### src/rtl/redun_to_binary_serializer_if.sv
// Handshake bundle for redun_to_binary_serializer: redundant vector in, canonical word stream out.
// slave is the serializer's view; master is the upstream producer / downstream consumer view.
interface redun_to_binary_serializer_if #(
  parameter int NUM_ELEMENTS = 66,
  parameter int DSP_BIT_LEN  = 17,
  parameter int WORD_LEN     = 16
);

  localparam int CARRY_LEN = DSP_BIT_LEN - WORD_LEN + 1;

  logic [NUM_ELEMENTS-1:0][DSP_BIT_LEN-1:0] i_dat;
  logic                                     i_val;
  logic                                     o_rdy;
  logic [WORD_LEN-1:0]                      o_dat;
  logic                                     o_val;
  logic                                     i_rdy;
  logic                                     o_sop;
  logic                                     o_eop;
  logic [CARRY_LEN-1:0]                     o_carry;

  modport slave (
    input  i_dat, i_val, i_rdy,
    output o_rdy, o_dat, o_val, o_sop, o_eop, o_carry
  );

  modport master (
    output i_dat, i_val, i_rdy,
    input  o_rdy, o_dat, o_val, o_sop, o_eop, o_carry
  );

endinterface

### src/rtl/redun_to_binary_serializer.sv
// Redundant-to-binary serializer: resolves a coefficient vector's carries LSW first and streams canonical words.
// Define REDUN_SER_DBUF_EN to add a second capture buffer so the next vector can queue while one streams.
module redun_to_binary_serializer #(
  parameter int NUM_ELEMENTS = 66,
  parameter int DSP_BIT_LEN  = 17,
  parameter int WORD_LEN     = 16
) (
  input logic                         i_clk,
  input logic                         i_rst,
  redun_to_binary_serializer_if.slave bus
);

  localparam int CARRY_LEN = DSP_BIT_LEN - WORD_LEN + 1;
  localparam int VEC_LEN   = NUM_ELEMENTS * DSP_BIT_LEN;
  localparam int IDX_W     = $clog2(NUM_ELEMENTS + 1);
  localparam logic [IDX_W-1:0] LAST_IDX = IDX_W'(NUM_ELEMENTS - 1);
  localparam logic [IDX_W-1:0] NUM_IDX  = IDX_W'(NUM_ELEMENTS);
  localparam logic ONE_ELEMENT = (NUM_ELEMENTS == 1);

  typedef enum logic [1:0] {IDLE, LOAD, STREAM} state_t;

  state_t               state;
  logic [VEC_LEN-1:0]   buf_q;
  logic [CARRY_LEN-1:0] carry_q;
  logic [IDX_W-1:0]     idx_q;
  logic [WORD_LEN-1:0]  dat_q;
  logic                 val_q;
  logic                 sop_q;
  logic                 eop_q;
  logic [CARRY_LEN-1:0] ocarry_q;
  logic                 rdy;
  logic                 accept;
  logic [DSP_BIT_LEN:0] sum;
  logic [WORD_LEN-1:0]  sum_word;
  logic [CARRY_LEN-1:0] sum_carry;

  // buf_q shifts down one coefficient per word, so the element being resolved is always the low slice.
  assign sum       = {1'b0, buf_q[DSP_BIT_LEN-1:0]} + {{WORD_LEN{1'b0}}, carry_q};
  assign sum_word  = sum[WORD_LEN-1:0];
  assign sum_carry = sum[DSP_BIT_LEN:WORD_LEN];

`ifdef REDUN_SER_DBUF_EN
  logic [VEC_LEN-1:0] buf2_q;
  logic               full2_q;
  logic               handoff;

  // handoff only steers registers, so i_rdy never reaches o_rdy combinationally.
  assign rdy     = !i_rst && !full2_q;
  assign handoff = (state == STREAM) && bus.i_rdy && eop_q;
`else
  assign rdy = !i_rst && (state == IDLE);
`endif

  assign accept = bus.i_val && rdy;

  assign bus.o_rdy   = rdy;
  assign bus.o_dat   = dat_q;
  assign bus.o_val   = val_q;
  assign bus.o_sop   = sop_q;
  assign bus.o_eop   = eop_q;
  assign bus.o_carry = ocarry_q;

  always_ff @(posedge i_clk) begin
    if (i_rst) begin
      state    <= IDLE;
      buf_q    <= '0;
      carry_q  <= '0;
      idx_q    <= '0;
      dat_q    <= '0;
      val_q    <= 1'b0;
      sop_q    <= 1'b0;
      eop_q    <= 1'b0;
      ocarry_q <= '0;
`ifdef REDUN_SER_DBUF_EN
      buf2_q   <= '0;
      full2_q  <= 1'b0;
`endif
    end else begin
`ifdef REDUN_SER_DBUF_EN
      if (accept && (state != IDLE) && !handoff) begin
        buf2_q  <= bus.i_dat;
        full2_q <= 1'b1;
      end
`endif
      case (state)
        IDLE: begin
          if (accept) begin
            buf_q   <= bus.i_dat;
            idx_q   <= '0;
            carry_q <= '0;
            state   <= LOAD;
          end
        end
        LOAD: begin
          dat_q    <= sum_word;
          carry_q  <= sum_carry;
          val_q    <= 1'b1;
          sop_q    <= 1'b1;
          eop_q    <= ONE_ELEMENT;
          ocarry_q <= ONE_ELEMENT ? sum_carry : '0;
          idx_q    <= IDX_W'(1);
          buf_q    <= buf_q >> DSP_BIT_LEN;
          state    <= STREAM;
        end
        STREAM: begin
          if (bus.i_rdy) begin
            if (eop_q) begin
              val_q    <= 1'b0;
              sop_q    <= 1'b0;
              eop_q    <= 1'b0;
              ocarry_q <= '0;
              idx_q    <= '0;
              carry_q  <= '0;
`ifdef REDUN_SER_DBUF_EN
              // The queued vector always goes first; a fresh one is taken directly only when the queue is empty.
              if (full2_q) begin
                buf_q   <= buf2_q;
                full2_q <= 1'b0;
                state   <= LOAD;
              end else if (accept) begin
                buf_q <= bus.i_dat;
                state <= LOAD;
              end else begin
                state <= IDLE;
              end
`else
              state <= IDLE;
`endif
            end else if (idx_q < NUM_IDX) begin
              dat_q    <= sum_word;
              carry_q  <= sum_carry;
              sop_q    <= 1'b0;
              eop_q    <= (idx_q == LAST_IDX);
              ocarry_q <= (idx_q == LAST_IDX) ? sum_carry : '0;
              idx_q    <= idx_q + IDX_W'(1);
              buf_q    <= buf_q >> DSP_BIT_LEN;
            end
          end
        end
        default: state <= IDLE;
      endcase
    end
  end

endmodule
### src/flat_wrapper.sv
// flat-port wrapper written by rule: the top's interface ports become plain ports
module redun_to_binary_serializer_flat 
#(
  parameter int NUM_ELEMENTS = 66,
  parameter int DSP_BIT_LEN  = 17,
  parameter int WORD_LEN     = 16
)
  (i_clk, i_rst, bus_i_dat, bus_i_val, bus_i_rdy, bus_o_rdy, bus_o_dat, bus_o_val, bus_o_sop, bus_o_eop, bus_o_carry);
  redun_to_binary_serializer_if #(.NUM_ELEMENTS(NUM_ELEMENTS), .DSP_BIT_LEN(DSP_BIT_LEN), .WORD_LEN(WORD_LEN)) bus_i ();
  input logic i_clk;
  input logic i_rst;
  input wire logic [$bits(bus_i.i_dat)-1:0] bus_i_dat;
  input wire logic [$bits(bus_i.i_val)-1:0] bus_i_val;
  input wire logic [$bits(bus_i.i_rdy)-1:0] bus_i_rdy;
  output wire logic [$bits(bus_i.o_rdy)-1:0] bus_o_rdy;
  output wire logic [$bits(bus_i.o_dat)-1:0] bus_o_dat;
  output wire logic [$bits(bus_i.o_val)-1:0] bus_o_val;
  output wire logic [$bits(bus_i.o_sop)-1:0] bus_o_sop;
  output wire logic [$bits(bus_i.o_eop)-1:0] bus_o_eop;
  output wire logic [$bits(bus_i.o_carry)-1:0] bus_o_carry;
  assign bus_i.i_dat = bus_i_dat;
  assign bus_i.i_val = bus_i_val;
  assign bus_i.i_rdy = bus_i_rdy;
  assign bus_o_rdy = bus_i.o_rdy;
  assign bus_o_dat = bus_i.o_dat;
  assign bus_o_val = bus_i.o_val;
  assign bus_o_sop = bus_i.o_sop;
  assign bus_o_eop = bus_i.o_eop;
  assign bus_o_carry = bus_i.o_carry;
  redun_to_binary_serializer #(.NUM_ELEMENTS(NUM_ELEMENTS), .DSP_BIT_LEN(DSP_BIT_LEN), .WORD_LEN(WORD_LEN)) u_core (.i_clk(i_clk), .i_rst(i_rst), .bus(bus_i));
endmodule
### config.mk
export PLATFORM = ihp-sg13g2
export DESIGN_NAME = redun_to_binary_serializer_flat
export DESIGN_NICKNAME = d
export VERILOG_FILES = /design/src/rtl/redun_to_binary_serializer_if.sv /design/src/rtl/redun_to_binary_serializer.sv /design/src/flat_wrapper.sv
export SDC_FILE = /design/constraint.sdc
export NUM_CORES = 2
export LEC_CHECK = 0
export BUFFER_PORTS_ARGS = -buffer_cell sg13g2_buf_2
export CAP_MARGIN = 25
export CORE_MARGIN = 25
export CORE_UTILIZATION = 45
export DETAILED_ROUTE_END_ITERATION = 12
export PLACE_DENSITY = 0.66
export SLEW_MARGIN = 30
export SYNTH_ARGS = -nofsm -noshare
export SYNTH_HDL_FRONTEND = slang
export SYNTH_SLANG_ARGS = --single-unit
### constraint.sdc
create_clock -name i_clk -period 2.5 [get_ports i_clk]
set_input_delay 0.125 -clock i_clk [delete_from_list [all_inputs] [get_ports i_clk]]
set_output_delay 0.125 -clock i_clk [all_outputs]
set_load 0.01 [all_outputs]
==> out/qor.yml <==
gr-total-overflow: 0
clk_root_buffer_cell: "buf_16"
fp.coreArea_mm2: 0.293
reg2reg_depth: 10
fmax_ghz: 0.496
path_clk_slew_ns: 0.02
std_cell_rows: 143
antenna_found_initial: 5
worst-path-buf-inv: 5
mostFrequentLayoutCells: "nor2_2, buf_2, dfrbpq_1, tiehi, dlygate4sd3_1"
cap_viol_max_count: 0
path_delay_family: "buffers and inverters"
cp-start-kind: "register"
critPathMostFrequentCell: "buf_1"
start_util_pct: 45.2
die_area_mm2: 0.351
p_per_area_mw_per_mm2: 336
ctsHtreeMaxLevel: 5
postRouteAntennaNets: 0
syn-instance-count: 6377
syn_area_mm2: 0.133
routed_via_density: 5.57
power_mw: 58.1
wl_um: 354000
fp.dieH_um: 593
synth_ff_type: "dfrbpq_1"
min_period_ns: 2.02
grt_pass1_vias: 61908
relSlewSlack_pct: 85.1
placedCellCount: 8955
first_pass_iters: 6
setup_ws_ns: 0.484
syn_avg_cell_area_um2: 20.8
post-route-period-util_pct: 80.6
ys.warnings.count: 1
hold_path.startpoint: "bus_i_dat[1053]"
nWellTaps: 0
required_ns: 2.80
path_max_fanout: 8
clockBufferDepth: 4
route.metal3.wl_um: 154000
finClkSkew_ns: 0.0124
fill_cells: 14268
slowest_stage: "a21o_2"
final_common_cell: "nor2_2"
crit_chain: "nand2b_2, a221oi_1, a21o_2, buf_16, buf_2, buf_1, buf_1, buf_1, nor2_2, nor3_2"
fin_cells: 10295
pwr-share-seq_pct: 49.6
holdWs_ns: 0.195
pin_count: 1148
pwr-share-comb_pct: 18.8
hold_violations: 0
ys_seq_elements: 1154
power.switching_mw: 12.7
synth_mux_area_share_pct: 15.1
cp.arrival_ns: 2.31
drtIter0Drc: 3855
status: "complete, but fails checks"
min_path_type: "in2reg"
grt_max_degree: 17
r2r-end: "u_core.buf_q[80]"
drv_slew: 0
finalSetupTns_ns: 0
p_int_mw: 45.4
violations: "max-fanout violations"
synthDistinctLibCells: 39
vias: 57368
clock-sinks: 1154
critPathMaxStageDelay_ns: 0.29
dp_hpwl_um: 270000
tightest_slew_ns: 0.373
synth-compound-area-share_pct: 0.497
rsz0062_at_grt: "false"
p_leak_nw: 9060
path_class: "reg2reg"
cts_buffers: 194
fanout_violations: 1
synth_comb_area_leader: "simple AND/OR/NAND/NOR gates"
wl_per_cell_um: 34.4
critPathCaptureType: "register"
clk_latency_ns: 0.44
pre_cts_ws_ns: 0.228
grt.total_usage_pct: 12.5
swShare_pct: 21.9
area_delta_synth_final_pct: 30.6
grt_pass1_wl_um: 504000
hold_depth: 4
port_buffers: 1147
drcViolationCount: 0
metal4WireLength_um: 17200
fin_nets: 11405
yosysSeqAreaShare_pct: 42.7
cts_tree: "done"
r2r_setup_slack_ns: 0.48
drive_above_1_share_pct: 43.6
ir_drop_uv: 6780
setup_viol: 0
synthSimpleGateAreaFrac_pct: 31.5
dieWidth_um: 593
clkPwrFrac_pct: 31.6
synth_xor_area_share_pct: 0.142
whs_endpoint: "u_core.buf_q[1053]"
reg2reg_from: "u_core.state[0]"
metal2_length_um: 183000
place_congestion: 0.614
==> synthesized netlist by cell type (30+ instances only) <==
cell type	n	area, µm²
a21oi_1	39	354
nor3_2	1000	16300
nor2_2	1958	21300
nand2_1	30	218
nor2_1	266	1930
dfrbpq_1	1154	56500
nor3_1	113	1030
buf_8	157	3700
nand3_1	41	372
buf_1	140	1020
mux2_1	1105	20000
buf_16	152	6890
buf_4	106	1540
==> cells by family (layout without fill, tap and decap cells) <==
kind of cell | after synthesis | in the layout
AND/OR/NAND/NOR | 3457 | 3457
flip-flops | 1154 | 1154
multiplexers | 1105 | 1105
buffers and inverters | 580 | 3343
AO/OA/AOI/OAI | 67 | 67
XOR/XNOR | 13 | 13
other | 1 | 1156
==> registers in the layout (all words and copies together) (netlist names) <==
register and count:
u_core.buf_q 1122, u_core.bus.o_carry 2, u_core.bus.o_dat 16, u_core.bus.o_eop 1, u_core.bus.o_sop 1, u_core.bus.o_val 1
u_core.carry_q 2, u_core.idx_q 7, u_core.state 2
==> routing by layer <==
layer / share of wire, % / GRT usage, %
Metal2: 52 / 30.2
Metal3: 43 / 19.9
Metal4: 4.9 / 1.13
Metal5: 0.027 / 0
==> repair_timing <==
action                                  in CTS  in global routing
gates resized for setup                      0                  0
endpoints found under the setup margin       0                  1
endpoints found under the hold margin     1129                  0
setup buffers                                0                  5
hold buffers                              1123                  0
==> power groups by stage <==
stage / Clock [mW] / Combinational (mW) / Sequential, mW
global route: 19.2 / 11.7 / 29.0
global placement: 0 / 9.43 / 29.0
detailed placement: 0 / 9.53 / 29.0
CTS: 18.5 / 10.7 / 28.8
floorplan: 0 / 8.86 / 28.5
finish: 18.4 / 10.9 / 28.8
==> through the flow <==
step                util [%]  area, µm²
global route            59.1     173000
detailed placement      49.5     145000
CTS                     59.1     173000
floorplan                  -     141000
finish                  59.1     173000
global placement        49.5     145000
==> layout make-up <==
cell class | count | area [µm²] | area share [%]
Inverter | 11 | 61.7 | 0.0356
Timing Repair Buffer | 3122 | 35900 | 20.8
Clock buffer | 210 | 9530 | 5.50
Antenna cell | 2 | 10.9 | 0.00629
Sequential cell | 1154 | 56500 | 32.7
Multi-Input combinational cell | 4642 | 62600 | 36.2
Tie cell | 1154 | 8380 | 4.84
==> worst reg2reg max path, stage by stage (launching register included) <==
cell and delay [ns]:
dfrbpq_1 0.23, nand2b_2 0.17, a221oi_1 0.22, a21o_2 0.29, buf_16 0.14, buf_2 0.10, buf_1 0.10, buf_1 0.18
buf_1 0.27, nor2_2 0.10, nor3_2 0.08
==> worst max-delay path by stage <==
stage	depth (start not counted)	from	to	slack, ns
6_report	10	u_core.state[0]	u_core.buf_q[80]	0.48
5_1_grt	10	u_core.state[0]	u_core.buf_q[83]	0.33
2_1_floorplan	12	u_core.state[0]	u_core.buf_q[1000]	1.19
3_5_place_dp	9	u_core.bus.o_eop	u_core.buf_q[1027]	0.23
3_3_place_gp	8	u_core.state[1]	u_core.buf_q[179]	0.26
4_1_cts	8	u_core.bus.o_eop	u_core.buf_q[179]	0.21
(Power assumes the default switching activity.)
